`src/rtl/alu_apb_pkg.sv`:
```
// Shared definitions for the ALU APB requester and its completer.
// - apb_state_e : requester FSM states
// - REG_*       : completer register map (word index on the APB address bus)
// - OP_CODE_*   : operation codes written into the REG_CTRL operation field
package alu_apb_pkg;

  typedef enum logic [1:0] {
    StIdle   = 2'd0,
    StSetup  = 2'd1,
    StAccess = 2'd2
  } apb_state_e;

  // Register map, kept identical on the completer side.
  localparam int unsigned REG_CTRL   = 0;
  localparam int unsigned REG_0      = 1;
  localparam int unsigned REG_1      = 2;
  localparam int unsigned REG_RES    = 3;
  localparam int unsigned REG_STATUS = 4;

  // Operation codes carried in REG_CTRL.
  localparam logic [1:0] OP_CODE_A = 2'b01;
  localparam logic [1:0] OP_CODE_B = 2'b10;

endpackage

```
`src/rtl/apb_wait_timer.sv`:
```
// Wait-state counter for the APB ACCESS phase.
// Ports:
//   clk_i, rst_ni : clock, asynchronous active-low reset
//   clr_i         : load the counter with zero (has priority over inc_i)
//   inc_i         : count one more wait state
//   expired_o     : counter sits at TimeoutCycles-1; tied low when TimeoutCycles == 0
module apb_wait_timer #(
  parameter int unsigned TimeoutCycles = 16,
  parameter int unsigned CntW          = (TimeoutCycles > 0) ? $clog2(TimeoutCycles + 1) : 1
) (
  input  logic clk_i,
  input  logic rst_ni,
  input  logic clr_i,
  input  logic inc_i,
  output logic expired_o
);

  localparam int unsigned LastVal = (TimeoutCycles > 0) ? TimeoutCycles - 1 : 0;
  localparam logic [CntW-1:0] LastCnt = CntW'(LastVal);

  logic [CntW-1:0] cnt_q, cnt_d;

  always_comb begin
    cnt_d = cnt_q;
    if (clr_i) begin
      cnt_d = '0;
    end else if (inc_i) begin
      cnt_d = cnt_q + CntW'(1);
    end
  end

  always_ff @(posedge clk_i or negedge rst_ni) begin
    if (!rst_ni) begin
      cnt_q <= '0;
    end else begin
      cnt_q <= cnt_d;
    end
  end

  assign expired_o = (TimeoutCycles != 0) && (cnt_q == LastCnt);

endmodule

```
`src/rtl/alu_apb_requester.sv`:
```
// APB requester driving the ALU register completer.
// Accepts one register command at a time on the cmd_* valid/ready channel, runs the
// APB SETUP/ACCESS phases (with wait states and an optional timeout) and returns the
// outcome on the rsp_* valid/ready channel.
// Ports:
//   clk, rst_n                      : clock, asynchronous active-low reset
//   cmd_valid/ready/write/addr/wdata: command channel from the local initiator
//   rsp_valid/ready/rdata/err/timeout: response channel back to the initiator
//   addr, sel, en, write, wdata     : APB request signals to the completer
//   ready, rdata, slv_err           : APB completer replies
module alu_apb_requester
  import alu_apb_pkg::*;
#(
  parameter int unsigned REG_NUMBER     = 5,
  parameter int unsigned APB_BUS_SIZE   = 32,
  parameter int unsigned TIMEOUT_CYCLES = 16,
  parameter int unsigned AddrW          = $clog2(REG_NUMBER)
) (
  input  logic                    clk,
  input  logic                    rst_n,
  // Command channel
  input  logic                    cmd_valid,
  output logic                    cmd_ready,
  input  logic                    cmd_write,
  input  logic [AddrW-1:0]        cmd_addr,
  input  logic [APB_BUS_SIZE-1:0] cmd_wdata,
  // Response channel
  output logic                    rsp_valid,
  input  logic                    rsp_ready,
  output logic [APB_BUS_SIZE-1:0] rsp_rdata,
  output logic                    rsp_err,
  output logic                    rsp_timeout,
  // APB requester side
  output logic [AddrW-1:0]        addr,
  output logic                    sel,
  output logic                    en,
  output logic                    write,
  output logic [APB_BUS_SIZE-1:0] wdata,
  input  logic                    ready,
  input  logic [APB_BUS_SIZE-1:0] rdata,
  input  logic                    slv_err
);

  apb_state_e state_q, state_d;

  logic                    sel_q, sel_d;
  logic                    en_q, en_d;
  logic                    write_q, write_d;
  logic [AddrW-1:0]        addr_q, addr_d;
  logic [APB_BUS_SIZE-1:0] wdata_q, wdata_d;

  logic                    rsp_valid_q, rsp_valid_d;
  logic [APB_BUS_SIZE-1:0] rsp_rdata_q, rsp_rdata_d;
  logic                    rsp_err_q, rsp_err_d;
  logic                    rsp_timeout_q, rsp_timeout_d;

  logic cmd_accept;
  logic timer_clr, timer_inc, timer_expired;

  // A pending response blocks new commands, so at most one transfer is in flight.
  assign cmd_ready  = (state_q == StIdle) && !rsp_valid_q;
  assign cmd_accept = cmd_valid && cmd_ready;

  apb_wait_timer #(
    .TimeoutCycles (TIMEOUT_CYCLES)
  ) u_wait_timer (
    .clk_i     (clk),
    .rst_ni    (rst_n),
    .clr_i     (timer_clr),
    .inc_i     (timer_inc),
    .expired_o (timer_expired)
  );

  always_comb begin
    state_d       = state_q;
    sel_d         = sel_q;
    en_d          = en_q;
    write_d       = write_q;
    addr_d        = addr_q;
    wdata_d       = wdata_q;
    rsp_valid_d   = rsp_valid_q;
    rsp_rdata_d   = rsp_rdata_q;
    rsp_err_d     = rsp_err_q;
    rsp_timeout_d = rsp_timeout_q;
    timer_clr     = 1'b0;
    timer_inc     = 1'b0;

    // Response handshake; the payload is left in place, only valid drops.
    if (rsp_valid_q && rsp_ready) begin
      rsp_valid_d = 1'b0;
    end

    unique case (state_q)
      StIdle: begin
        if (cmd_accept) begin
          addr_d    = cmd_addr;
          write_d   = cmd_write;
          wdata_d   = cmd_wdata;
          sel_d     = 1'b1;
          timer_clr = 1'b1;
          state_d   = StSetup;
        end
      end

      StSetup: begin
        en_d    = 1'b1;
        state_d = StAccess;
      end

      StAccess: begin
        if (ready) begin
          sel_d         = 1'b0;
          en_d          = 1'b0;
          rsp_valid_d   = 1'b1;
          rsp_err_d     = slv_err;
          rsp_timeout_d = 1'b0;
          rsp_rdata_d   = write_q ? '0 : rdata;
          state_d       = StIdle;
        end else if (timer_expired) begin
          sel_d         = 1'b0;
          en_d          = 1'b0;
          rsp_valid_d   = 1'b1;
          rsp_err_d     = 1'b1;
          rsp_timeout_d = 1'b1;
          rsp_rdata_d   = '0;
          state_d       = StIdle;
        end else begin
          timer_inc = 1'b1;
        end
      end

      default: begin
        sel_d   = 1'b0;
        en_d    = 1'b0;
        state_d = StIdle;
      end
    endcase
  end

  always_ff @(posedge clk or negedge rst_n) begin
    if (!rst_n) begin
      state_q       <= StIdle;
      sel_q         <= 1'b0;
      en_q          <= 1'b0;
      write_q       <= 1'b0;
      addr_q        <= '0;
      wdata_q       <= '0;
      rsp_valid_q   <= 1'b0;
      rsp_rdata_q   <= '0;
      rsp_err_q     <= 1'b0;
      rsp_timeout_q <= 1'b0;
    end else begin
      state_q       <= state_d;
      sel_q         <= sel_d;
      en_q          <= en_d;
      write_q       <= write_d;
      addr_q        <= addr_d;
      wdata_q       <= wdata_d;
      rsp_valid_q   <= rsp_valid_d;
      rsp_rdata_q   <= rsp_rdata_d;
      rsp_err_q     <= rsp_err_d;
      rsp_timeout_q <= rsp_timeout_d;
    end
  end

  assign addr        = addr_q;
  assign sel         = sel_q;
  assign en          = en_q;
  assign write       = write_q;
  assign wdata       = wdata_q;
  assign rsp_valid   = rsp_valid_q;
  assign rsp_rdata   = rsp_rdata_q;
  assign rsp_err     = rsp_err_q;
  assign rsp_timeout = rsp_timeout_q;

endmodule
```
`config.mk`:
```
export PLATFORM = ihp-sg13g2
export DESIGN_NAME = alu_apb_requester
export DESIGN_NICKNAME = d
export VERILOG_FILES = /design/src/rtl/alu_apb_pkg.sv /design/src/rtl/apb_wait_timer.sv /design/src/rtl/alu_apb_requester.sv
export SDC_FILE = /design/constraint.sdc
export NUM_CORES = 1
export LEC_CHECK = 0
export ABC_AREA = 1
export BUFFER_PORTS_ARGS = -buffer_cell sg13g2_buf_2
export CAP_MARGIN = 20
export CORE_AREA = 18 18 238 132
export DETAILED_ROUTE_END_ITERATION = 6
export DIE_AREA = 0 0 256 150
export PLACE_DENSITY = 0.54
export SLEW_MARGIN = 20
export SYNTH_ARGS = -nofsm -noshare
export SYNTH_HDL_FRONTEND = slang
export SYNTH_SLANG_ARGS = --single-unit
```
`constraint.sdc`:
```
create_clock -name clk -period 1.27 [get_ports clk]
set_input_delay 0.254 -clock clk [delete_from_list [all_inputs] [get_ports clk]]
set_output_delay 0.254 -clock clk [all_outputs]
set_load 0.01 [all_outputs]
```
==> results of run 1 <==
[sequential cells by signal, indices dropped and copies added (netlist names)]
register and count:
en 1, rsp_err 1, rsp_timeout 1, rsp_rdata 32, write 1, u_wait_timer.cnt_q 5, wdata 32, rsp_valid 1
sel 1, addr 3, state_q 2
[placed cells by master (no fill, tap or decap), types with 2 or more instances in the layout]
| cell | instances |
|---|---|
| nand2_1 | 82 |
| buf_16 | 16 |
| buf_1 | 23 |
| nor3_1 | 2 |
| mux2_1 | 36 |
| nand3_1 | 6 |
| buf_4 | 4 |
| o21ai_1 | 36 |
| nand2_2 | 4 |
| xnor2_1 | 2 |
| inv_1 | 8 |
| buf_2 | 157 |
| nor2_1 | 9 |
| dfrbpq_1 | 80 |
| buf_8 | 4 |
[report_power, final]
part / internal, W / switching (W)
logic: 0.00140 / 0.00129
clock network: 0.00188 / 0.000805
registers: 0.00511 / 0.000412
[cells by family after synthesis]
logic type | after synthesis | synth area share
AOI/OAI and AO/OA | 38 | 0.0578
xor gates and xnor gates | 2 | 0.00485
DFF | 80 | 0.654
muxes | 36 | 0.109
and+or+nand+nor | 107 | 0.137
buffers and inverters | 25 | 0.0376
[worst max path at each step]
stage / start / endpoint / slack [ns] / cells past startpoint
floorplan: u_wait_timer.cnt_q[0] / rsp_rdata[17] / 0.33 / 9
global placement: u_wait_timer.cnt_q[0] / rsp_rdata[6] / 0.17 / 8
detailed placement: u_wait_timer.cnt_q[0] / rsp_rdata[1] / 0.12 / 8
CTS: u_wait_timer.cnt_q[0] / rsp_rdata[1] / 0.12 / 8
global route: u_wait_timer.cnt_q[0] / rsp_rdata[10] / 0.04 / 8
finish: u_wait_timer.cnt_q[0] / rsp_rdata[1] / 0.13 / 8
[critical path, stage by stage (launching register included)]
cell      delay [ns]
dfrbpq_1        0.22
nand2_2         0.11
nor2b_2         0.07
nand2_2         0.09
nand2_2         0.05
nand2_2         0.12
buf_8           0.12
buf_1           0.13
o21ai_1         0.11
[per-layer routing]
metal / wire length (um) / track usage / vias to the layer above / part of all wire
Metal5: 0 / 0 / - / 0
Metal4: 87 / 0 / 0 / 0.0061
Metal3: 4450 / 0.0606 / 16 / 0.31
Metal2: 9630 / 0.147 / 1166 / 0.68
Metal1: - / - / 1390 / -
[cell type report]
type	count	area, um2
clock buffer	17	749
inverter	8	43.5
fill	1545	15800
timing repair buffer	187	1720
multi-input combinational	183	1850
sequential	80	3920
[stage by stage]
stage / hold slack, ns / util / std cells / power, W / worst slack (ns)
2_1_floorplan: 0.287 / - / 288 / 0.00684 / 0.334
3_3_place_gp: 0.278 / 0.313 / 458 / 0.00829 / 0.170
3_5_place_dp: 0.281 / 0.313 / 458 / 0.00831 / 0.122
4_1_cts: 0.0903 / 0.344 / 475 / 0.0110 / 0.125
5_1_grt: 0.0938 / 0.344 / 475 / 0.0114 / 0.0352
6_report: 0.0908 / 0.344 / 475 / 0.0109 / 0.131
==> reports/qor.csv, run 1 <==
stage,metric,value,unit
clocking,worst skew pair latency,0.30,ns
grt,initial antenna violation count,0,
logic_synthesis,"count leader, synth",nand2_1,
routing,DR vias,2572,
finish,Final nets,551,
placed_design,gpl congestion,0.466,
pwr,maximum VDD drop,18.4,mV
clocking,"CTS clk-pin slew, worst paths",0.03,ns
sta,relative slew slack,0.910,
routing,DRT iter0 DRCs,105,
logic_synthesis,cell taking the most area after synthesis,dfrbpq_1,
logic_synthesis,synth top area cells,"dfrbpq_1 (65%), mux2_1 (11%), nand2_1 (9.9%), o21ai_1 (5.5%), buf_2 (1.5%)",
placed_design,Buffers on Ports,147,
routing,Routed WL per cell,29.8,um
finish,# diodes,0,
clocking,CTS tree,built,
hold_path,Worst Hold Endpoint,rsp_valid,
clocking,Clock Root Buffer,buf_8,
clocking,htree depth,4,
routing,DRC viols,0,
logic_synthesis,Post-Syn Instances,288,
critical_path,critical path arrival,1.31,ns
pwr,Power Density,1320,nW/um2
logic_synthesis,post-synth top area share,0.654,
critical_path,Critical R2R Launch,u_wait_timer.cnt_q[0],
die,Tapcells,0,
sta,Worst-Margin Slew,0.225,ns
routing,drt via density,5.41,
finish,share of layout cells above drive strength 1,0.392,
clocking,Setup Buffers After CTS,0,
clocking,# hold bufs at CTS,0,
sta,max-fanout violation count,1,
placed_design,post-DP HPWL,11500,um
hold_path,worst hold start,rsp_ready,
logic_synthesis,synth unique cells,20,
logic_synthesis,mean post-synth cell area,20.8,um2
grt,Tot GR Track Use,0.0491,
critical_path,"critical path fanouts, max",8,
finish,Synth-to-Final Area Change,38.2,%
sta,final setup fails,0,
finish,design area,8280,um2
die,die span in y,150,um
critical_path,Worst R2R End,rsp_rdata[1],
grt,number of global-route vias before repair,2785,
critical_path,reg2reg path depth,8,
logic_synthesis,Post-Syn Area,5990,um2
sta,Final Hold Vio Count,0,
sta,Fmax,878,MHz
logic_synthesis,Most used DFF post-synth,dfrbpq_1,
die,core area,24000,um2
outcome,violated checks,max-fanout violations,
job,max_cap viols,0,
grt,grt ovf,0,
sta,max-slew violations,0,
grt,first-pass GRT wire length,20600,um
hold_path,HP Class,in2reg,
die,initial core utilization,0.249,
outcome,status,finished with violations,
routing,drt first pass iters,5,
logic_synthesis,sequential element share of the synthesized area,0.654,
pwr,P_leak,1040,nW
die,Total Die Area,38400,um2
sta,worst-case clock skew,0.0209,ns
critical_path,required time of the critical path,1.45,ns
routing,Routed Antenna Nets,0,
die,Die Wd,256,um
critical_path,critical path endpoint category,register,
clocking,Clock Path Buffers,2,
clocking,CTS sink cnt,80,
critical_path,FF-to-FF setup slack,0.13,ns
critical_path,kind of critical path,reg2reg,
sta,fin crit share,0.897,
logic_synthesis,Post-synth top cells,"nand2_1 (82), dfrbpq_1 (80), mux2_1 (36), o21ai_1 (36), buf_2 (10)",
routing,DRT Wirelength,14200,um
sta,Setup TNS Final,0,ns
die,# IOs,148,
critical_path,startpoint types,register,
die,# rows,29,
logic_synthesis,yosys warns,1,
placed_design,Post-DP Area,7530,um2
hold_path,Worst Hold Depth,2,
grt,largest net degree at the start of global routing,17,
sta,fin crit period,1.14,ns
clocking,TritonCTS Buffers,17,
logic_synthesis,Yosys reg bits,80,
clocking,post_cts resized,0,
sta,unrepaired setup endpoints after global routing,no,
logic_synthesis,Syn Nets,362,
Power figures use the tool's default switching activity.
==> run 2, diff against run 1 <==
- CELL_PAD_IN_SITES_DETAIL_PLACEMENT: not set -> 1
- CELL_PAD_IN_SITES_GLOBAL_PLACEMENT: not set -> 2
- PLACE_DENSITY: 0.54 -> 0.73
==> run 2 against run 1 <==
Via count grew 2.9%; critical path depth did not move; cell count stayed put; highest routed layer unchanged; first-iteration DRC count decreased by 5.7%; fmax up 3.1%; worst hold slack better by 0.012 ns; cell area decreased by 0.46%; sequential cell count unchanged; count of clock-buffer cells in the layout stayed put; the flow still finishes with violations (max-fanout violations).
==> reports/qor.csv, run 2 (synthesis gave the netlist of run 1 again) <==
stage,metric,value,unit
critical_path,critical path endpoint category,register,
clocking,TritonCTS Buffers,17,
pwr,Power Density,1320,nW/um2
die,core area,24000,um2
clocking,CTS tree,built,
critical_path,kind of critical path,reg2reg,
clocking,htree depth,4,
outcome,violated checks,max-fanout violations,
clocking,Clock Path Buffers,2,
clocking,"CTS clk-pin slew, worst paths",0.03,ns
outcome,status,finished with violations,
critical_path,Critical R2R Launch,u_wait_timer.cnt_q[0],
grt,number of global-route vias before repair,3017,
critical_path,reg2reg path depth,8,
sta,max-slew violations,0,
sta,relative slew slack,0.903,
sta,worst-case clock skew,0.00543,ns
critical_path,Worst R2R End,rsp_rdata[27],
sta,Worst-Margin Slew,0.242,ns
sta,unrepaired setup endpoints after global routing,no,
die,Die Wd,256,um
clocking,CTS sink cnt,80,
sta,final setup fails,0,
finish,share of layout cells above drive strength 1,0.392,
critical_path,"critical path fanouts, max",8,
sta,max-fanout violation count,1,
sta,Setup TNS Final,0,ns
finish,# diodes,0,
critical_path,required time of the critical path,1.43,ns
critical_path,critical path arrival,1.26,ns
die,initial core utilization,0.249,
clocking,worst skew pair latency,0.29,ns
hold_path,worst hold start,rsp_ready,
grt,first-pass GRT wire length,22500,um
hold_path,Worst Hold Endpoint,rsp_valid,
routing,Routed WL per cell,31.7,um
grt,Tot GR Track Use,0.0532,
sta,fin crit period,1.10,ns
pwr,maximum VDD drop,21.8,mV
routing,DR vias,2647,
grt,grt ovf,0,
placed_design,Buffers on Ports,147,
sta,fin crit share,0.870,
die,die span in y,150,um
die,# IOs,148,
placed_design,post-DP HPWL,12200,um
routing,DRT iter0 DRCs,99,
critical_path,startpoint types,register,
clocking,Setup Buffers After CTS,0,
clocking,# hold bufs at CTS,0,
finish,Synth-to-Final Area Change,37.6,%
job,max_cap viols,0,
routing,drt first pass iters,4,
routing,drt via density,5.57,
routing,Routed Antenna Nets,0,
hold_path,Worst Hold Depth,2,
sta,Fmax,905,MHz
grt,initial antenna violation count,0,
finish,most frequent cells in the layout,"buf_2 (159), nand2_1 (82), dfrbpq_1 (80), o21ai_1 (36), mux2_1 (36)",
pwr,Power Total,0.0109,W
clocking,post_cts resized,0,
die,Total Die Area,38400,um2
die,Tapcells,0,
placed_design,gpl congestion,0.469,
finish,"commonest non-fill, non-tap cell in the layout",buf_2,
critical_path,FF-to-FF setup slack,0.17,ns
routing,DRC viols,0,
sta,Final Hold Vio Count,0,
routing,DRT Wirelength,15000,um
finish,Final nets,551,
grt,largest net degree at the start of global routing,17,
hold_path,HP Class,in2reg,
clocking,Clock Root Buffer,buf_8,
die,# rows,29,
pwr,P_leak,1010,nW
## run 2: metrics by stage
step | cell area [um2] | std cells | hold WS, ns | worst slack (ns) | util
detailed placement | 7490 | 458 | 0.282 | 0.139 | 0.312
global route | 8240 | 475 | 0.0926 | 0.0342 | 0.343
finish | 8240 | 475 | 0.103 | 0.165 | 0.343
global placement | 7490 | 458 | 0.277 | 0.139 | 0.312
CTS | 8240 | 475 | 0.0875 | 0.140 | 0.343
floorplan | 5990 | 288 | 0.287 | 0.334 | -
## run 2: power breakdown
part	switching, W	internal, W
Combinational	0.00131	0.00137
Sequential	0.000413	0.00511
Clock	0.000819	0.00188
Total	0.00254	0.00836
## run 2: layout make-up
type | instances | area [um2]
Inverter | 8 | 43.5
Timing Repair Buffer | 187 | 1680
Sequential cell | 80 | 3920
Multi-Input combinational cell | 183 | 1850
Clock buffer | 17 | 749
Fill cell | 1664 | 15800
## run 2: worst max path at each step
stage / from / endpoint / slack (ns) / depth (start not counted)
after floorplan: u_wait_timer.cnt_q[0] / rsp_rdata[17] / 0.33 / 9
after global placement: cmd_valid / wdata[31] / 0.14 / 5
after detailed placement: cmd_valid / wdata[0] / 0.14 / 5
after CTS: state_q[1] / wdata[7] / 0.14 / 5
after global routing: state_q[1] / wdata[7] / 0.03 / 5
final: u_wait_timer.cnt_q[0] / rsp_rdata[27] / 0.17 / 8
## run 2: critical path, stage by stage, from the launching register on
cell and delay, ns:
dfrbpq_1 0.23, nand2_2 0.12, nor2b_2 0.07, nand2_2 0.08, nand2_2 0.04, nand2_2 0.10, buf_4 0.13, buf_2 0.11
o21ai_1 0.10
## run 2: per-layer routing
| metal | global-route usage | up-vias | wire length [um] |
|---|---|---|---|
| Metal1 | - | 1390 | - |
| Metal2 | 0.153 | 1243 | 9790 |
| Metal3 | 0.0706 | 14 | 5200 |
| Metal4 | 0 | 0 | 61 |
| Metal5 | 0 | - | 0 |
